Note: the PDK is modified. The flow below ran on ASAP7 with modified .lib files, in which the cells' delays, pin capacitances and power were randomly rescaled. The results are therefore not those of the original ASAP7. The other PDK files (.lef, .gds, wire RC) are unchanged.

$ cat config.mk
export PLATFORM = asap7
export DESIGN_NAME = sequenciador_programa
export DESIGN_NICKNAME = d
export VERILOG_FILES = /design/src/rtl/sequenciador_pkg.sv /design/src/rtl/memoria_prog_ram.sv /design/src/rtl/sequenciador_programa.sv
export SDC_FILE = /design/constraint.sdc
export NUM_CORES = 1
export LEC_CHECK = 0
export BUFFER_PORTS_ARGS = -buffer_cell BUFx2_ASAP7_75t_R
export CAP_MARGIN = 5
export CORE_UTILIZATION = 45
export CORNER = WC
export CTS_CLUSTER_SIZE = 8
export DETAILED_ROUTE_END_ITERATION = 10
export GPL_TIMING_DRIVEN = 0
export PLACE_DENSITY = 0.71
export REMOVE_ABC_BUFFERS = 1
export SETUP_SLACK_MARGIN = 2.0
export SYNTH_ARGS = -nofsm -noshare
export SYNTH_HDL_FRONTEND = slang
export SYNTH_SLANG_ARGS = --single-unit
export WC_NLDM_LIB_FILES = /design/modified/asap7sc7p5t_AO_RVT_SS_nldm_211120.lib /design/modified/asap7sc7p5t_INVBUF_RVT_SS_nldm_220122.lib /design/modified/asap7sc7p5t_OA_RVT_SS_nldm_211120.lib /design/modified/asap7sc7p5t_SIMPLE_RVT_SS_nldm_211120.lib /design/modified/asap7sc7p5t_SEQ_RVT_SS_nldm_220123.lib
$ cat constraint.sdc
# times in ps, capacitances in fF
create_clock -name clk -period 490 [get_ports clk]
set_input_delay 49 -clock clk [delete_from_list [all_inputs] [get_ports clk]]
set_output_delay 49 -clock clk [all_outputs]
set_load 1 [all_outputs]
$ cat src/rtl/sequenciador_pkg.sv
// Shared types and constants for the program sequencer.
// Opcode all-ones is the HALT instruction.
package sequenciador_pkg;

  typedef enum logic [1:0] {
    IDLE,
    FETCH,
    ISSUE,
    DONE
  } estado_t;

  localparam int DATA_W_DEF = 5;
  localparam int OP_W_DEF   = 4;
  localparam int DEPTH_DEF  = 8;

  // Sliced to OP_W at the use site.
  localparam logic [31:0] OP_HALT = '1;

endpackage

$ cat src/rtl/memoria_prog_ram.sv
// Program storage: sync write, async read.
// Whole array is cleared by reset.
module memoria_prog_ram #(
  parameter int W      = 9,
  parameter int DEPTH  = 8,
  parameter int ADDR_W = $clog2(DEPTH)
) (
  input  logic              clk,
  input  logic              rst_n,
  input  logic              we,
  input  logic [ADDR_W-1:0] waddr,
  input  logic [W-1:0]      wdata,
  input  logic [ADDR_W-1:0] raddr,
  output logic [W-1:0]      rdata
);

  logic [W-1:0] mem_q [DEPTH];

  always_ff @(posedge clk or negedge rst_n) begin
    if (!rst_n) begin
      for (int i = 0; i < DEPTH; i++) begin
        mem_q[i] <= '0;
      end
    end else if (we) begin
      mem_q[waddr] <= wdata;
    end
  end

  assign rdata = mem_q[raddr];

endmodule

$ cat src/rtl/sequenciador_programa.sv
// Program sequencer: plays stored operand/opcode
// pairs out over a valid/pronto handshake.
module sequenciador_programa
  import sequenciador_pkg::*;
#(
  parameter int DATA_W = DATA_W_DEF,
  parameter int OP_W   = OP_W_DEF,
  parameter int DEPTH  = DEPTH_DEF,
  parameter int ADDR_W = $clog2(DEPTH)
) (
  input  logic              clk,
  input  logic              rst_n,
  input  logic              wr_en,
  input  logic [ADDR_W-1:0] wr_addr,
  input  logic [DATA_W-1:0] wr_entrada,
  input  logic [OP_W-1:0]   wr_operacao,
  input  logic              start,
  input  logic [ADDR_W:0]   len,
  input  logic              modo_loop,
  input  logic              abort,
  input  logic              pronto,
  output logic              valid,
  output logic [DATA_W-1:0] entrada,
  output logic [OP_W-1:0]   operacao,
  output logic [ADDR_W-1:0] pc,
  output logic              busy,
  output logic              done,
  output logic              wr_err
);

  localparam int W = DATA_W + OP_W;
  localparam logic [OP_W-1:0] HALT =
    OP_HALT[OP_W-1:0];
  localparam logic [ADDR_W:0] DEPTH_L =
    (ADDR_W+1)'(DEPTH);

  estado_t           est_q, est_d;
  logic [ADDR_W-1:0] pc_q, pc_d;
  logic [ADDR_W:0]   len_q, len_d;
  logic              loop_q, loop_d;
  logic              valid_q, valid_d;
  logic              done_q, done_d;
  logic              busy_q, busy_d;
  logic              err_q, err_d;
  logic [DATA_W-1:0] ent_q, ent_d;
  logic [OP_W-1:0]   op_q, op_d;

  logic          wr_ok;
  logic          hs;
  logic          is_last;
  logic          start_ok;
  logic [W-1:0]  mem_rd;

  assign wr_ok    = wr_en &&
                    (est_q == IDLE ||
                     est_q == DONE);
  assign hs       = valid_q && pronto;
  assign is_last  = {1'b0, pc_q} ==
                    (len_q - 1'b1);
  assign start_ok = start && !abort &&
                    est_q == IDLE;

  memoria_prog_ram #(
    .W      (W),
    .DEPTH  (DEPTH),
    .ADDR_W (ADDR_W)
  ) u_mem (
    .clk   (clk),
    .rst_n (rst_n),
    .we    (wr_ok),
    .waddr (wr_addr),
    .wdata ({wr_entrada, wr_operacao}),
    .raddr (pc_q),
    .rdata (mem_rd)
  );

  always_comb begin
    est_d   = est_q;
    pc_d    = pc_q;
    len_d   = len_q;
    loop_d  = loop_q;
    valid_d = valid_q;
    done_d  = 1'b0;
    ent_d   = ent_q;
    op_d    = op_q;
    err_d   = err_q;

    if (wr_en && !wr_ok) err_d = 1'b1;
    if (start_ok) err_d = 1'b0;

    unique case (est_q)
      IDLE: begin
        if (start) begin
          if (len == '0) begin
            est_d  = DONE;
            done_d = 1'b1;
          end else begin
            len_d  = (len > DEPTH_L) ?
                     DEPTH_L : len;
            loop_d = modo_loop;
            pc_d   = '0;
            est_d  = FETCH;
          end
        end
      end
      FETCH: begin
        ent_d   = mem_rd[W-1:OP_W];
        op_d    = mem_rd[OP_W-1:0];
        valid_d = 1'b1;
        est_d   = ISSUE;
      end
      ISSUE: begin
        if (hs) begin
          valid_d = 1'b0;
          if (op_q == HALT || 
              (is_last && !loop_q)) begin
            est_d  = DONE;
            done_d = 1'b1;
            pc_d   = '0;
          end else if (is_last) begin
            pc_d  = '0;
            est_d = FETCH;
          end else begin
            pc_d  = pc_q + 1'b1;
            est_d = FETCH;
          end
        end
      end
      DONE: est_d = IDLE;
      default: est_d = IDLE;
    endcase

    // Cancel wins over everything, incl. a handshake.
    if (abort) begin
      est_d   = IDLE;
      valid_d = 1'b0;
      pc_d    = '0;
      done_d  = 1'b0;
    end

    busy_d = (est_d == FETCH) ||
             (est_d == ISSUE);
  end

  always_ff @(posedge clk or negedge rst_n) begin
    if (!rst_n) begin
      est_q   <= IDLE;
      pc_q    <= '0;
      len_q   <= '0;
      loop_q  <= 1'b0;
      valid_q <= 1'b0;
      done_q  <= 1'b0;
      busy_q  <= 1'b0;
      err_q   <= 1'b0;
      ent_q   <= '0;
      op_q    <= '0;
    end else begin
      est_q   <= est_d;
      pc_q    <= pc_d;
      len_q   <= len_d;
      loop_q  <= loop_d;
      valid_q <= valid_d;
      done_q  <= done_d;
      busy_q  <= busy_d;
      err_q   <= err_d;
      ent_q   <= ent_d;
      op_q    <= op_d;
    end
  end

  assign valid    = valid_q;
  assign entrada  = ent_q;
  assign operacao = op_q;
  assign pc       = pc_q;
  assign busy     = busy_q;
  assign done     = done_q;
  assign wr_err   = err_q;

endmodule

$ cat asap7_excerpts/config.mk
# Excerpt of asap7/config.mk
# A value set with ?= is a default, which the design's own settings replace.
export DONT_USE_CELLS          = *x1p*_ASAP7* *xp*_ASAP7*
export DONT_USE_CELLS          += SDF* ICG*
export IO_PLACER_H             ?= M4
export IO_PLACER_V             ?= M5
export PLACE_DENSITY ?= 0.60
export MIN_ROUTING_LAYER       ?= M2
export MIN_CLK_ROUTING_LAYER   ?= M4
export MAX_ROUTING_LAYER       ?= M7
$ cat asap7_excerpts/tech.lef
# Excerpt of asap7/lef/asap7_tech_1x_201209.lef
LAYER M2
  TYPE ROUTING ;
  DIRECTION HORIZONTAL ;
  WIDTH 0.018 ;
  PITCH 0.045 0.036 ;
END M2
LAYER M3
  TYPE ROUTING ;
  DIRECTION VERTICAL ;
  PITCH 0.036 ;
  WIDTH 0.018 ;
END M3
LAYER M4
  TYPE ROUTING ;
  DIRECTION HORIZONTAL ;
  PITCH 0.048 ;
  WIDTH 0.024 ;
END M4
LAYER M5
  TYPE ROUTING ;
  DIRECTION VERTICAL ;
  PITCH 0.048 ;
  WIDTH 0.024 ;
END M5
LAYER M6
  TYPE ROUTING ;
  DIRECTION HORIZONTAL ;
  PITCH 0.064 ;
  WIDTH 0.032 ;
END M6
LAYER M7
  TYPE ROUTING ;
  DIRECTION VERTICAL ;
  PITCH 0.064 ;
  WIDTH 0.032 ;
  TYPE ROUTING ;
  DIRECTION VERTICAL ;
END M7
# Excerpt of asap7/lef/asap7sc7p5t_28_R_1x_220121a.lef
SITE asap7sc7p5t
  CLASS CORE ;
  SIZE 0.054 BY 0.270 ;
END asap7sc7p5t
$ cat asap7_excerpts/setRC.tcl
# Excerpt of asap7/setRC.tcl
# kohm/um and fF/um, for estimates until the routed wires are extracted.
set_layer_rc -layer M2 -resistance 4.62311E-02 -capacitance 1.84542E-01
set_layer_rc -layer M3 -resistance 3.63251E-02 -capacitance 1.53955E-01
set_layer_rc -layer M4 -resistance 2.03083E-02 -capacitance 1.89434E-01
set_layer_rc -layer M5 -resistance 1.93005E-02 -capacitance 1.71593E-01
set_layer_rc -layer M6 -resistance 1.18619E-02 -capacitance 1.76146E-01
set_layer_rc -layer M7 -resistance 1.25311E-02 -capacitance 1.47030E-01
set_wire_rc -signal -resistance 3.23151E-02 -capacitance 1.73323E-01
set_wire_rc -clock -resistance 5.13971E-02 -capacitance 1.44549E-01
$ cat asap7_excerpts/modified/cells.lib
/* modified .lib (not the original values) */
/* An excerpt, not the whole library; the values are the modified ones that the flow read. It holds,
   for a selection of cell families, the type with the most instances after synthesis of run 1. Some
   cells of the worst setup path after synthesis of run 1 are included. Some of that path's arcs
   have their delay table, with only the index points near the path's slews and loads. Of an arc's
   conditions, only those that set its delay on the path are kept. The other tables are samples, cut
   to their first index points. Units and nominal conditions, the same in each file, are given once.
   Other cells, attributes and tables are omitted. */
/* /design/modified/asap7sc7p5t_AO_RVT_SS_nldm_211120.lib (modified) */
library (asap7sc7p5t_AO_RVT_SS_nldm_211120) {
  delay_model : table_lookup;
  capacitive_load_unit (1,ff);
  leakage_power_unit : "1pW";
  time_unit : "1ps";
  voltage_unit : "1V";
  nom_voltage : 0.63;
  lu_table_template (delay_template_7x7_x1) {
    variable_1 : input_net_transition;
    variable_2 : total_output_net_capacitance;
  }
  cell (AO21x1_ASAP7_75t_R) {
    area : 0.08748;
    leakage_power () {
      value : 1579.61;
    }
    pin (Y) {
      direction : output;
      function : "(A1 * A2) + (B)";
      timing () {
        related_pin : "A1";
        timing_sense : positive_unate;
        timing_type : combinational;
        cell_rise (delay_template_7x7_x1) {
          index_1 ("5, 10, 20");
          index_2 ("0.72, 1.44");
          values ( \
            "19.379, 23.5027", \
            "20.3707, 24.4969", \
            "22.2887, 26.388" \
          );
        }
      }
    }
    pin (A1) {
      direction : input;
      capacitance : 0.504216;
    }
    pin (A2) {
      direction : input;
      capacitance : 0.517687;
    }
    pin (B) {
      direction : input;
      capacitance : 0.518558;
    }
  }
}
/* /design/modified/asap7sc7p5t_INVBUF_RVT_SS_nldm_220122.lib (modified) */
library (asap7sc7p5t_INVBUF_RVT_SS_nldm_211120) {
  lu_table_template (delay_template_7x7_x1) {
    variable_1 : input_net_transition;
    variable_2 : total_output_net_capacitance;
  }
  cell (BUFx2_ASAP7_75t_R) {
    area : 0.0729;
    leakage_power () {
      value : 1603.02;
    }
    pin (Y) {
      direction : output;
      function : "A";
    }
    pin (A) {
      direction : input;
      capacitance : 0.481175;
    }
  }
  cell (BUFx4f_ASAP7_75t_R) {
    area : 0.11664;
    pin (Y) {
      direction : output;
      function : "A";
      timing () {
        related_pin : "A";
        timing_sense : positive_unate;
        timing_type : combinational;
        cell_fall (delay_template_7x7_x1) {
          index_1 ("10, 20, 40");
          index_2 ("2.88, 5.76, 11.52, 23.04");
          values ( \
            "20.0371, 23.3175, 28.9436, 39.3399", \
            "22.6523, 25.9277, 31.5534, 41.9627", \
            "27.6469, 30.9565, 36.5781, 46.8701" \
          );
        }
      }
    }
    pin (A) {
      direction : input;
      capacitance : 0.901181;
    }
  }
  cell (INVx1_ASAP7_75t_R) {
    area : 0.04374;
    leakage_power () {
      value : 749.587;
    }
    pin (Y) {
      direction : output;
      function : "!A";
      timing () {
        related_pin : "A";
        timing_sense : negative_unate;
        timing_type : combinational;
        cell_fall (delay_template_7x7_x1) {
          index_1 ("20, 40, 80");
          index_2 ("1.44, 2.88");
          values ( \
            "11.0484, 15.5256", \
            "15.0614, 20.4315", \
            "20.6431, 28.1778" \
          );
        }
      }
    }
    pin (A) {
      direction : input;
      capacitance : 0.74082;
    }
  }
}
/* /design/modified/asap7sc7p5t_OA_RVT_SS_nldm_211120.lib (modified) */
library (asap7sc7p5t_OA_RVT_SS_nldm_211120) {
  lu_table_template (delay_template_7x7_x1) {
    variable_1 : input_net_transition;
    variable_2 : total_output_net_capacitance;
  }
  power_lut_template (power_template_7x7_x1) {
    variable_1 : input_transition_time;
    variable_2 : total_output_net_capacitance;
  }
  cell (OA21x2_ASAP7_75t_R) {
    area : 0.10206;
    leakage_power () {
      value : 2345.94;
    }
    pin (Y) {
      direction : output;
      function : "(A1 * B) + (A2 * B)";
      timing () {
        related_pin : "B";
        timing_sense : positive_unate;
        timing_type : combinational;
        when : "(A1 * !A2)";
        cell_rise (delay_template_7x7_x1) {
          index_1 ("10, 20, 40");
          index_2 ("1.44, 2.88, 5.76");
          values ( \
            "33.0628, 38.9033, 49.1354", \
            "35.5904, 41.4421, 51.6773", \
            "40.5894, 46.4377, 56.6711" \
          );
        }
      }
      internal_power () {
        related_pin : "B";
        when : "(!A1 * A2)";
        rise_power (power_template_7x7_x1) {
          index_1 ("5, 10, 20");
          index_2 ("1.44, 2.88");
          values ( \
            "0.200975, 0.209803", \
            "0.198163, 0.206681", \
            "0.193414, 0.201127" \
          );
        }
      }
    }
    pin (A1) {
      direction : input;
      capacitance : 0.523265;
    }
    pin (A2) {
      direction : input;
      capacitance : 0.553782;
    }
    pin (B) {
      direction : input;
      capacitance : 0.54224;
    }
  }
}
/* /design/modified/asap7sc7p5t_SIMPLE_RVT_SS_nldm_211120.lib (modified) */
library (asap7sc7p5t_SIMPLE_RVT_SS_nldm_211120) {
  lu_table_template (delay_template_7x7_x1) {
    variable_1 : input_net_transition;
    variable_2 : total_output_net_capacitance;
  }
  power_lut_template (power_template_7x7_x1) {
    variable_1 : input_transition_time;
    variable_2 : total_output_net_capacitance;
  }
  cell (AND2x2_ASAP7_75t_R) {
    area : 0.08748;
    pin (Y) {
      direction : output;
      function : "(A * B)";
      timing () {
        related_pin : "A";
        timing_sense : positive_unate;
        timing_type : combinational;
        cell_fall (delay_template_7x7_x1) {
          index_1 ("10, 20");
          index_2 ("1.44, 2.88, 5.76");
          values ( \
            "20.0708, 23.1047, 28.2361", \
            "22.3382, 25.3793, 30.5114" \
          );
        }
      }
    }
    pin (A) {
      direction : input;
      capacitance : 0.478821;
    }
    pin (B) {
      direction : input;
      capacitance : 0.524715;
    }
  }
  cell (AND3x1_ASAP7_75t_R) {
    area : 0.08748;
    leakage_power () {
      value : 2472.79;
    }
    pin (Y) {
      direction : output;
      function : "(A * B * C)";
    }
    pin (A) {
      direction : input;
      capacitance : 0.587075;
    }
    pin (B) {
      direction : input;
      capacitance : 0.546912;
    }
    pin (C) {
      direction : input;
      capacitance : 0.546067;
    }
  }
  cell (NAND2x1_ASAP7_75t_R) {
    area : 0.08748;
    leakage_power () {
      value : 928.109;
    }
    pin (Y) {
      direction : output;
      function : "(!A) + (!B)";
      timing () {
        related_pin : "B";
        timing_sense : negative_unate;
        timing_type : combinational;
        cell_rise (delay_template_7x7_x1) {
          index_1 ("5, 10, 20");
          index_2 ("0.72, 1.44");
          values ( \
            "9.03331, 12.6075", \
            "10.1916, 13.8067", \
            "12.81, 16.2934" \
          );
        }
      }
      internal_power () {
        related_pin : "B";
        rise_power (power_template_7x7_x1) {
          index_1 ("5, 10, 20");
          index_2 ("0.72, 1.44, 2.88");
          values ( \
            "0.272508, 0.281032, 0.287232", \
            "0.261316, 0.271989, 0.279381", \
            "0.252625, 0.258382, 0.269159" \
          );
        }
      }
    }
    pin (A) {
      direction : input;
      capacitance : 1.11913;
    }
    pin (B) {
      direction : input;
      capacitance : 1.11858;
    }
  }
  cell (NOR2x1_ASAP7_75t_R) {
    area : 0.08748;
    leakage_power () {
      value : 1366.06;
    }
    pin (Y) {
      direction : output;
      function : "(!A * !B)";
      timing () {
        related_pin : "A";
        timing_sense : negative_unate;
        timing_type : combinational;
        cell_rise (delay_template_7x7_x1) {
          index_1 ("5, 10");
          index_2 ("0.72, 1.44, 2.88");
          values ( \
            "12.1319, 16.1775, 24.1803", \
            "13.5518, 17.6274, 25.6632" \
          );
        }
      }
    }
    pin (A) {
      direction : input;
      capacitance : 1.19406;
    }
    pin (B) {
      direction : input;
      capacitance : 1.21368;
    }
  }
  cell (OR3x1_ASAP7_75t_R) {
    area : 0.08748;
    leakage_power () {
      value : 1610.33;
    }
    pin (Y) {
      direction : output;
      function : "(A) + (B) + (C)";
    }
    pin (A) {
      direction : input;
      capacitance : 0.604097;
    }
    pin (B) {
      direction : input;
      capacitance : 0.561993;
    }
    pin (C) {
      direction : input;
      capacitance : 0.562566;
    }
  }
  cell (OR4x1_ASAP7_75t_R) {
    area : 0.10206;
    pin (Y) {
      direction : output;
      function : "(A) + (B) + (C) + (D)";
      timing () {
        related_pin : "C";
        timing_sense : positive_unate;
        timing_type : combinational;
        cell_fall (delay_template_7x7_x1) {
          index_1 ("10, 20");
          index_2 ("1.44, 2.88");
          values ( \
            "54.3055, 62.9873", \
            "55.9065, 64.5912" \
          );
        }
      }
    }
    pin (A) {
      direction : input;
      capacitance : 0.609387;
    }
    pin (B) {
      direction : input;
      capacitance : 0.560868;
    }
    pin (C) {
      direction : input;
      capacitance : 0.556438;
    }
    pin (D) {
      direction : input;
      capacitance : 0.577441;
    }
  }
  cell (TIEHIx1_ASAP7_75t_R) {
    area : 0.04374;
    leakage_power () {
      value : 1.06081;
    }
    pin (H) {
      direction : output;
      function : "1";
    }
  }
  cell (XNOR2x1_ASAP7_75t_R) {
    area : 0.17496;
    leakage_power () {
      value : 5816.35;
    }
    pin (Y) {
      direction : output;
      function : "(A * B) + (!A * !B)";
      timing () {
        related_pin : "A";
        timing_sense : positive_unate;
        timing_type : combinational;
        when : "B";
        cell_rise (delay_template_7x7_x1) {
          index_1 ("5, 10, 20");
          index_2 ("0.72, 1.44");
          values ( \
            "27.6935, 31.0303", \
            "29.1012, 32.3606", \
            "32.4698, 35.609" \
          );
        }
      }
    }
    pin (A) {
      direction : input;
      capacitance : 1.46276;
    }
    pin (B) {
      direction : input;
      capacitance : 1.47202;
    }
  }
}
/* /design/modified/asap7sc7p5t_SEQ_RVT_SS_nldm_220123.lib (modified) */
library (asap7sc7p5t_SEQ_RVT_SS_nldm_220123) {
  lu_table_template (delay_template_7x7) {
    variable_1 : input_net_transition;
    variable_2 : total_output_net_capacitance;
  }
  power_lut_template (passive_power_template_7x1) {
    variable_1 : input_transition_time;
  }
  cell (DFFASRHQNx1_ASAP7_75t_R) {
    area : 0.37908;
    leakage_power () {
      value : 3603.95;
    }
    pin (QN) {
      direction : output;
      function : "IQN";
      timing () {
        related_pin : "CLK";
        timing_sense : non_unate;
        timing_type : rising_edge;
        cell_rise (delay_template_7x7) {
          index_1 ("5, 10");
          index_2 ("1.44, 2.88, 5.76, 11.52");
          values ( \
            "54.3022, 63.0659, 77.5704, 102.786", \
            "55.5091, 64.2702, 78.7742, 103.992" \
          );
        }
      }
    }
    pin (CLK) {
      direction : input;
      capacitance : 0.425302;
      internal_power () {
        when : "(!D * !RESETN * !SETN * !QN)";
        rise_power (passive_power_template_7x1) {
          index_1 ("5, 10");
          values ( \
            "0.341751, 0.339221" \
          );
        }
      }
    }
    pin (D) {
      direction : input;
      capacitance : 0.517255;
    }
    pin (RESETN) {
      direction : input;
      capacitance : 0.689944;
    }
    pin (SETN) {
      direction : input;
      capacitance : 1.00588;
    }
    ff (IQN,IQNN) {
      clear : "!SETN";
      clocked_on : "CLK";
      next_state : "!D";
      preset : "!RESETN";
    }
  }
}
The following results are with the modified .lib, not the original.
# Use of the excerpt's cells after synthesis of run 1
# synth_cell_usage
lib_cell,n,area_um2
NAND2x1,111,9.710
DFFASRHQNx1,95,36.013
OA21x2,74,7.552
INVx1,70,3.062
OR3x1,27,2.362
AO21x1,22,1.925
AND3x1,16,1.400
BUFx2,16,1.166
BUFx4f,8,0.933
OR4x1,5,0.510
AND2x2,5,0.437
NOR2x1,4,0.350
XNOR2x1,1,0.175
TIEHIx1,1,0.044
types not in the excerpt (13),63,7.363
total,518,73.002

# Cell delays on the worst setup path before layout of run 1
# Ideal clock, no wire load.
# synth_launch
path_kind,flip-flop to flip-flop
launch_clk_at_ps,0.0
# synth_arcs
lib_cell,arc,edge_in_out,in_slew_ps,output_load_fF,arc_delay_ps,t_out_ps
DFFASRHQNx1,CLK->QN,rise->rise,0.0,3.67,65.8,65.8
INVx1,A->Y,rise->fall,47.3,2.05,18.5,84.3
AND2x2,A->Y,fall->fall,20.0,2.16,23.9,108.2
OR4x1,C->Y,fall->fall,12.2,2.25,59.5,167.8
OR3x1,C->Y,fall->fall,32.7,0.90,43.0,210.8
BUFx4f,A->Y,fall->fall,17.8,9.85,29.4,240.1
BUFx4f,A->Y,fall->fall,22.7,6.10,26.9,267.0
NAND2x1,B->Y,fall->rise,16.2,0.54,10.9,278.0
OA21x2,B->Y,rise->rise,16.9,0.52,31.1,309.0
# synth_capture
t_arrival_ps,309.0
required_ps,467.9
slack_ps,158.9

The following results are with the modified .lib, not the original.
==> results of run 1 <==
==> Yosys cell counts (all sizes together) <==
cell	number
AND2	6
AND3	16
AND4	2
AO21	23
AO22	1
AO32	3
AOI211	1
BUF	35
DFFASRHQN	95
INV	70
NAND2	111
NOR2	4
OA21	74
OA211	38
OAI22	1
OR2	1
OR3	27
OR4	5
OR5	2
TIEHI	1
XNOR2	2
==> sequential cells by signal (all words and copies together) (netlist names) <==
register,count
len_q,4
pc,3
wr_err,1
u_mem.mem_q,72
done,1
busy,1
operacao,4
loop_q,1
entrada,5
est_q,2
valid,1
==> kinds of logic after synthesis <==
kind of cell,Yosys count
XOR/XNOR,2
AO/OA/AOI/OAI,141
flip-flops,95
buffers and inverters,105
other,1
AND/OR/NAND/NOR,174
==> stage by stage <==
step	cells	total power, uW	cell area, um2
2_1_floorplan	577	590	73.8
3_3_place_gp	707	622	79.3
3_5_place_dp	714	627	80.8
4_1_cts	729	735	82.4
5_1_grt	729	752	82.4
6_report	729	733	82.4
==> layer usage <==
metal | vias to the layer above | GRT usage [%]
M7 | - | 0
M6 | 0 | 0
M5 | 0 | 1.74
M4 | 27 | 2.74
M3 | 320 | 16.9
M2 | 2827 | 19.6
M1 | 1836 | -
==> worst paths after layout <==
path / startpoint / to / cells past startpoint
worst max register to register: pc[1] / busy / 8
max in group asynchronous: rst_n / u_mem.mem_q[32] / 4
worst max-delay path: pc[1] / busy / 8
worst min-delay path: abort / valid / 2
min in group asynchronous: rst_n / u_mem.mem_q[24] / 2
worst min register to register: valid / valid / 1
==> cell type report <==
class,instances,area (um2)
tie cells,95,4.16
flip-flops and latches,95,36.0
repair buffers,46,4.40
multi-input cells,317,30.6
well taps,92,2.68
fillers,793,75.2
inverters,70,3.06
clock buffers,14,1.46
==> power by group <==
part	leakage, uW	total (uW)	internal [uW]	switching (uW)
clock	0.0198	111	56.9	54.3
combinational	0.456	214	147	66.3
sequential	0.224	408	368	40.4
total	0.699	733	572	161
==> impl_metrics.env, run 1 <==
export IMPL_timing_final_crit_share_pct=89.3
export IMPL_cp_arrival_ps=486
export IMPL_finalClockSkew_ps=5.45
export IMPL_start_util_pct=46.3
export IMPL_avgViaCountPerCell=6.87
export IMPL_ys_seq_area_share_pct=49.3
export IMPL_drive_gt1_share_pct=28.4
export IMPL_worstPathCellList="BUFx10 > BUFx6f > XNOR2x1 > OR3x1 > OA21x2 > OR5x1 > AOI211x1 > AO21x2"
export IMPL_yosys_top_cells_area="DFFASRHQNx1 (49%), NAND2x1 (13%), OA21x2 (10%)"
export IMPL_fin_util_pct=52.3
export IMPL_clockBufferDepth=2
export IMPL_dieWidth_um=14.7
export IMPL_finalSetupTns_ps=0
export IMPL_worst_slack_ps=52.3
export IMPL_numCtsBuffers=9
export IMPL_dp_slack_ps=56.8
export IMPL_syn_area_per_cell_um2=0.141
export IMPL_path_clk_slew_ps=29
export IMPL_tightest_slew_ps=272
export IMPL_std_cell_rows=46
export IMPL_wire_per_inst_um=1.97
export IMPL_fmax_mhz=2280
export IMPL_synth_top_area_cell="DFFASRHQNx1"
export IMPL_hold_viol=0
export IMPL_drt_iter0_markers=137
export IMPL_die_area_um2=217
export IMPL_synth_top_area_share_pct=49.3
export IMPL_layout_commonest_cell="NAND2x1"
export IMPL_rsz0062_at_grt="no"
export IMPL_path_delay_family="simple AND/OR/NAND/NOR gates"
export IMPL_grt_pass1_wl_mm=2.27
export IMPL_critical_path_endpoint_type="flop"
export IMPL_fin_hold_ws_ps=6.55
export IMPL_clk_latency_ps=66
export IMPL_routed_wl_m3_um=718
export IMPL_r2r_slack_ps=52
export IMPL_synth_comb_area_leader="simple AND/OR/NAND/NOR gates"
export IMPL_first_pass_iters=4
export IMPL_max_stage_delay_ps=114
export IMPL_root_buffer="BUFx4"
export IMPL_synth_simple_area_share_pct=21.2
export IMPL_post_synth_num_cell_types=27
export IMPL_diodes=0
export IMPL_finalWirelength_mm=1.44
export IMPL_design_core_area_um2=158
export IMPL_vias=5010
export IMPL_worstHoldPathType="in -> reg"
export IMPL_synth_compound_area_share_pct=20.3
export IMPL_area_growth_pct=12.8
export IMPL_final_max_slew_viol_count=0
export IMPL_critPathRequiredTime_ps=539
export IMPL_drc_errors=0
export IMPL_nNetsFinal=657
export IMPL_routedLengthm2_um=530
export IMPL_dr_wl_m4_um=163
export IMPL_grt_max_degree=39
export IMPL_cts_setup_buffers=0
export IMPL_ios=39
export IMPL_relSlewSlack_pct=15.0
export IMPL_yosys_register_bits=95
export IMPL_synth_adder_area_share_pct=0
export IMPL_mostFrequentLayoutCells="NAND2x1 (111), DFFASRHQNx1 (95), TIEHIx1 (95)"
export IMPL_setup_viol=0
export IMPL_grt_pass1_vias=4485
export IMPL_overflow=0
export IMPL_post_cts_resized=0
export IMPL_postRouteAntennaNets=0
export IMPL_cts_max_level=3
export IMPL_synth_cell_area_um2=73.0
export IMPL_crit_type="reg -> reg"
export IMPL_min_period_ps=438
export IMPL_yosysWarningCount=1
export IMPL_topRoutingLayerUsed="M5"
export IMPL_drv_cap=0
export IMPL_clkSinkCount=95
export IMPL_power_density_nw_per_um2=8910
export IMPL_grt_usage_pct=8.37
export IMPL_synth_xor_area_share_pct=0.459
export IMPL_io_buffer_count=38
export IMPL_p_leak_uw=0.699
export IMPL_dieHeight_um=14.7
export IMPL_globalplace_congestion=0.600
export IMPL_status="finished clean"
export IMPL_hold_buffers=1
export IMPL_slowest_stage="DFFASRHQNx1"
export IMPL_cts_tree="built"
export IMPL_crit_buf_inv=2
export IMPL_place_hpwl_um=926
export IMPL_vdd_drop_max_v=0.00241
export IMPL_worst_path_max_fanout=14
export IMPL_cp_start_kind="flop"
export IMPL_synthCells=518
Power figures use the tool's default switching activity.
==> run 2: changes to the inputs <==
--- a/config.mk
+++ b/config.mk
@@ -7,12 +7,12 @@
 export LEC_CHECK = 0
 export BUFFER_PORTS_ARGS = -buffer_cell BUFx2_ASAP7_75t_R
 export CAP_MARGIN = 5
-export CORE_UTILIZATION = 45
+export CORE_UTILIZATION = 61
 export CORNER = WC
 export CTS_CLUSTER_SIZE = 8
 export DETAILED_ROUTE_END_ITERATION = 10
 export GPL_TIMING_DRIVEN = 0
-export PLACE_DENSITY = 0.71
+export PLACE_DENSITY = 0.89
 export REMOVE_ABC_BUFFERS = 1
 export SETUP_SLACK_MARGIN = 2.0
 export SYNTH_ARGS = -nofsm -noshare
==> constraint.sdc (replaced) <==
# times in ps, capacitances in fF
create_clock -name clk -period 429 [get_ports clk]
set_input_delay 42.9 -clock clk [delete_from_list [all_inputs] [get_ports clk]]
set_output_delay 42.9 -clock clk [all_outputs]
set_load 1 [all_outputs]
The following results are with the modified .lib, not the original.
==> impl_metrics.env, run 2 (synthesis results as in run 1) <==
export IMPL_status="finished clean"
export IMPL_largest_reg_flops=72
export IMPL_topRoutingLayerUsed="M5"
export IMPL_wire_per_inst_um=1.92
export IMPL_min_period_ps=405
export IMPL_std_cell_rows=40
export IMPL_drv_cap=0
export IMPL_finalClockSkew_ps=5.89
export IMPL_overflow=0
export IMPL_finalSetupTns_ps=0
export IMPL_layout_commonest_cell="NAND2x1"
export IMPL_r2r_slack_ps=24
export IMPL_cp_start_kind="flop"
export IMPL_die_area_um2=167
export IMPL_largest_register="u_mem.mem_q"
export IMPL_max_stage_delay_ps=133
export IMPL_relSlewSlack_pct=43.5
export IMPL_place_area_um2=80.6
export IMPL_timing_final_crit_share_pct=94.5
export IMPL_p_leak_uw=0.706
export IMPL_path_clk_slew_ps=30
export IMPL_dieHeight_um=12.9
export IMPL_cts_max_level=3
export IMPL_dr_wl_m4_um=177
export IMPL_root_buffer="BUFx4"
export IMPL_design_core_area_um2=118
export IMPL_tightest_slew_ps=181
export IMPL_area_growth_pct=12.7
export IMPL_diodes=0
export IMPL_power_density_nw_per_um2=10100
export IMPL_worst_path_max_fanout=24
export IMPL_routed_wl_m3_um=705
export IMPL_r2r_start="pc[0]"
export IMPL_grt_usage_pct=10.5
export IMPL_avgViaCountPerCell=7.01
export IMPL_mostFrequentLayoutCells="NAND2x1 (111), DFFASRHQNx1 (95), TIEHIx1 (95)"
export IMPL_setup_viol=0
export IMPL_rsz0062_at_grt="no"
export IMPL_grt_max_degree=39
export IMPL_worstPathCellList="INVx1 > OA211x2 > OR3x1 > AND3x1 > AO21x1"
export IMPL_grt_pass1_wl_mm=2.25
export IMPL_path_delay_family="flip-flops"
export IMPL_cts_tree="built"
export IMPL_globalplace_congestion=0.538
export IMPL_grt_pass1_vias=4696
export IMPL_drt_iter0_markers=124
export IMPL_drc_errors=0
export IMPL_cp_arrival_ps=465
export IMPL_fmax_mhz=2470
export IMPL_vias=5055
export IMPL_crit_type="reg -> reg"
export IMPL_place_hpwl_um=893
export IMPL_hold_viol=0
export IMPL_cts_setup_buffers=0
export IMPL_critical_path_endpoint_type="flop"
export IMPL_slowest_stage="DFFASRHQNx1"
export IMPL_critPathRequiredTime_ps=489
export IMPL_drive_gt1_share_pct=30.1
export IMPL_r2r_cells=5
export IMPL_first_pass_iters=4
export IMPL_clockBufferDepth=2
export IMPL_worstHoldPathType="in -> async"
export IMPL_clk_latency_ps=66
export IMPL_r2r_end="entrada[1]"
export IMPL_numCtsBuffers=9
export IMPL_final_area_um2=82.2
export IMPL_final_max_slew_viol_count=0
export IMPL_ios=39
export IMPL_clkSinkCount=95
export IMPL_finalWirelength_mm=1.39
export IMPL_routedLengthm2_um=450
export IMPL_nNetsFinal=659
export IMPL_dieWidth_um=12.9
export IMPL_postRouteAntennaNets=0
export IMPL_crit_buf_inv=1
export IMPL_io_buffer_count=38
export IMPL_fin_util_pct=69.8
export IMPL_vdd_drop_max_v=0.00530
export IMPL_start_util_pct=62.0
## run 2: how the worst max path moves through the flow
| stage | from | to | slack [ps] | depth (start not counted) |
|---|---|---|---|---|
| after floorplan | pc[1] | busy | -173 | 6 |
| after CTS | est_q[0] | u_mem.mem_q[22] | 4 | 6 |
| final | pc[0] | entrada[1] | 24 | 5 |
| after global placement | pc[1] | busy | -235 | 6 |
| after detailed placement | est_q[0] | u_mem.mem_q[17] | 10 | 6 |
| after global routing | pc[0] | entrada[1] | 10 | 5 |
## run 2: area by class of cell
cell class | count | area (um2)
clock inverters | 4 | 0.233
inverters | 70 | 3.06
repair buffers | 48 | 4.56
fillers | 595 | 35.6
clock buffers | 12 | 1.18
flip-flops and latches | 95 | 36.0
tie cells | 95 | 4.16
multi-input cells | 317 | 30.7
well taps | 80 | 2.33
## run 2: power breakdown
| group | switching, uW | total (uW) | leakage, uW | internal (uW) |
|---|---|---|---|---|
| Sequential | 46.6 | 467 | 0.224 | 420 |
| Clock | 63.7 | 120 | 0.0188 | 56.4 |
| Combinational | 76.4 | 245 | 0.463 | 168 |
| Total | 187 | 832 | 0.706 | 645 |
## run 2: per-layer routing
layer / track usage [%] / vias to the layer above
M1: - / 1842
M6: 0 / 0
M7: 0 / -
M2: 23.5 / 2764
M3: 21.9 / 405
M4: 2.13 / 44
M5: 3.91 / 0
## run 2: timing repair
item	in CTS	in global routing
resized for setup	0	8
hold buffers	2	0
endpoints found under the hold margin	26	0
setup endpoints to repair	0	70
## run 2: stage by stage
step	cells	setup slack, ps	hold WS [ps]	power (uW)
CTS	721	4.10	4.25	832
finish	721	23.7	5.04	832
detailed placement	703	10.3	60.7	716
global route	721	9.54	2.56	851
global placement	695	-235	58.3	709
floorplan	577	-173	24.5	674
==> run 3: changes to the inputs <==
--- a/config.mk
+++ b/config.mk
@@ -7,6 +7,7 @@
 export LEC_CHECK = 0
 export BUFFER_PORTS_ARGS = -buffer_cell BUFx2_ASAP7_75t_R
 export CAP_MARGIN = 5
+export CORE_MARGIN = 0.5
 export CORE_UTILIZATION = 61
 export CORNER = WC
 export CTS_CLUSTER_SIZE = 8
==> constraint.sdc (replaced) <==
# times in ps, capacitances in fF
create_clock -name clk -period 385 [get_ports clk]
set_input_delay 38.5 -clock clk [delete_from_list [all_inputs] [get_ports clk]]
set_output_delay 38.5 -clock clk [all_outputs]
set_load 1 [all_outputs]
The following results are with the modified .lib, not the original.
==> impl_metrics.env, run 3 (synthesis results as in run 1) <==
export IMPL_dieHeight_um=11.9
export IMPL_dp_slack_ps=-56.7
export IMPL_nNetsFinal=697
export IMPL_root_buffer="BUFx4"
export IMPL_cp_start_kind="flop"
export IMPL_worst_path_max_fanout=12
export IMPL_drv_cap=0
export IMPL_cts_max_level=3
export IMPL_place_hpwl_um=877
export IMPL_p_switching_uw=212
export IMPL_globalplace_congestion=0.578
export IMPL_comb_power_share_pct=30.2
export IMPL_overflow=0
export IMPL_drc_errors=0
export IMPL_area_growth_pct=19.0
export IMPL_finalWirelength_mm=1.50
export IMPL_place_area_um2=80.6
export IMPL_multi_input_area_um2=30.9
export IMPL_crit_type="reg -> reg"
export IMPL_grt_max_degree=44
export IMPL_routed_wl_m3_um=774
export IMPL_final_max_slew_viol_count=0
export IMPL_routedLengthm2_um=461
export IMPL_clkSinkCount=95
export IMPL_vias=5286
export IMPL_seq_area_um2=36.0
export IMPL_start_util_pct=62.3
export IMPL_min_period_ps=383
export IMPL_dieWidth_um=11.9
export IMPL_grt_usage_pct=12.5
export IMPL_nFillCells=539
export IMPL_max_stage_delay_ps=77
export IMPL_critical_path_endpoint_type="flop"
export IMPL_grt_pass1_vias=4624
export IMPL_largest_register="u_mem.mem_q"
export IMPL_worstPathCellList="INVx1 > AND2x2 > OR4x1 > OR3x4 > BUFx6f > NAND2x1 > OA21x2"
export IMPL_dr_wl_m4_um=233
export IMPL_vdd_drop_max_v=0.00538
export IMPL_ios=39
export IMPL_clk_latency_ps=66
export IMPL_diodes=0
export IMPL_worstHoldPathType="in -> reg"
export IMPL_largest_reg_flops=72
export IMPL_p_leak_uw=0.816
export IMPL_design_core_area_um2=117
export IMPL_cp_arrival_ps=428
export IMPL_setup_viol=0
export IMPL_numCtsBuffers=9
export IMPL_grt_pass1_wl_mm=2.22
export IMPL_io_buffer_count=38
export IMPL_power_density_nw_per_um2=10800
export IMPL_hold_viol=0
export IMPL_first_pass_iters=4
export IMPL_final_area_um2=86.9
export IMPL_die_area_um2=143
export IMPL_relSlewSlack_pct=52.8
export IMPL_p_int_uw=727
export IMPL_p_clk_share_pct=14.5
export IMPL_timing_final_crit_share_pct=99.5
export IMPL_mostFrequentLayoutCells="NAND2x1 (111), DFFASRHQNx1 (95), TIEHIx1 (95)"
export IMPL_clockBufferDepth=2
export IMPL_layout_commonest_cell="NAND2x1"
export IMPL_cts_tree="built"
export IMPL_avgViaCountPerCell=6.96
export IMPL_postRouteAntennaNets=0
export IMPL_wire_per_inst_um=1.97
export IMPL_drive_gt1_share_pct=34.0
export IMPL_fmax_mhz=2610
export IMPL_slowest_stage="OR3x4"
export IMPL_path_clk_slew_ps=30
export IMPL_finalClockSkew_ps=5.55
export IMPL_drt_iter0_markers=147
export IMPL_switching_share_pct=22.5
export IMPL_critPathRequiredTime_ps=430
export IMPL_pwr_share_seq_pct=55.3
export IMPL_status="finished clean"
export IMPL_tightest_slew_ps=151
export IMPL_std_cell_rows=40
export IMPL_worst_slack_ps=2.08
run 3: cell count changes in the layout (fill, tap and decap cells not counted), sizes merged:
cell | before | now
INV | 74 | 73
BUF | 60 | 99
run 3: power groups by stage:
stage	sequential (uW)	combinational, uW	clock [uW]
CTS	519	274	135
detailed placement	527	270	0
floorplan	522	229	0
finish	520	284	136
global placement	527	263	0
global route	523	294	143
run 3: timing repair:
item | 4_1_cts | 5_1_grt
hold buffers | 3 | 2
setup endpoints to repair | 87 | 75
setup buffers | 4 | 33
gates resized for setup | 10 | 8
pin swaps | 2 | 11
endpoints found under the hold margin | 14 | 2
run 3: final cells by class:
cell class                 instances  share of cell area [%]
sequential                        95                    41.4
multi-input combinational        317                    35.6
timing repair buffer              86                    10.3
tie                               95                    4.78
inverter                          70                    3.52
tap                               80                    2.69
clock buffer                      13                    1.44
clock inverter                     3                   0.201
run 3: worst paths after layout:
path,start,endpoint,slack (ps),depth (start not counted)
setup / recovery,est_q[0],u_mem.mem_q[48],2,7
hold / removal,len[3],len_q[3],3,2
setup reg to reg,est_q[0],u_mem.mem_q[48],2,7
hold reg to reg,valid,valid,60,1
max in group asynchronous,rst_n,u_mem.mem_q[25],345,3
min in group asynchronous,rst_n,u_mem.mem_q[44],8,3
run 3: metal layers:
metal	track usage, %	share of wire (%)	vias up
M3	25.7	52	472
M2	31.0	31	2860
M5	2.97	1.9	0
M7	0	0	-
M6	0	0	0
M4	1.87	16	36
M1	-	-	1918
run 3: per-stage QoR:
step	cells	setup TNS [ps]	total power (uW)	utilization (%)	hold WS, ps
CTS	725	0	928	70.7	0.393
global placement	695	-5175	789	67.3	58.7
global route	759	-7.45	960	74.1	0.523
detailed placement	703	-2382	797	68.8	46.8
finish	759	0	940	74.1	2.88
floorplan	577	-2451	751	-	20.1
run 3: critical path: cells and delay by family (launching register included):
kind            cells  cell delay (ps)
simple gates        4              203
flops               1               75
buf+inv             2               49
compound gates      1               32
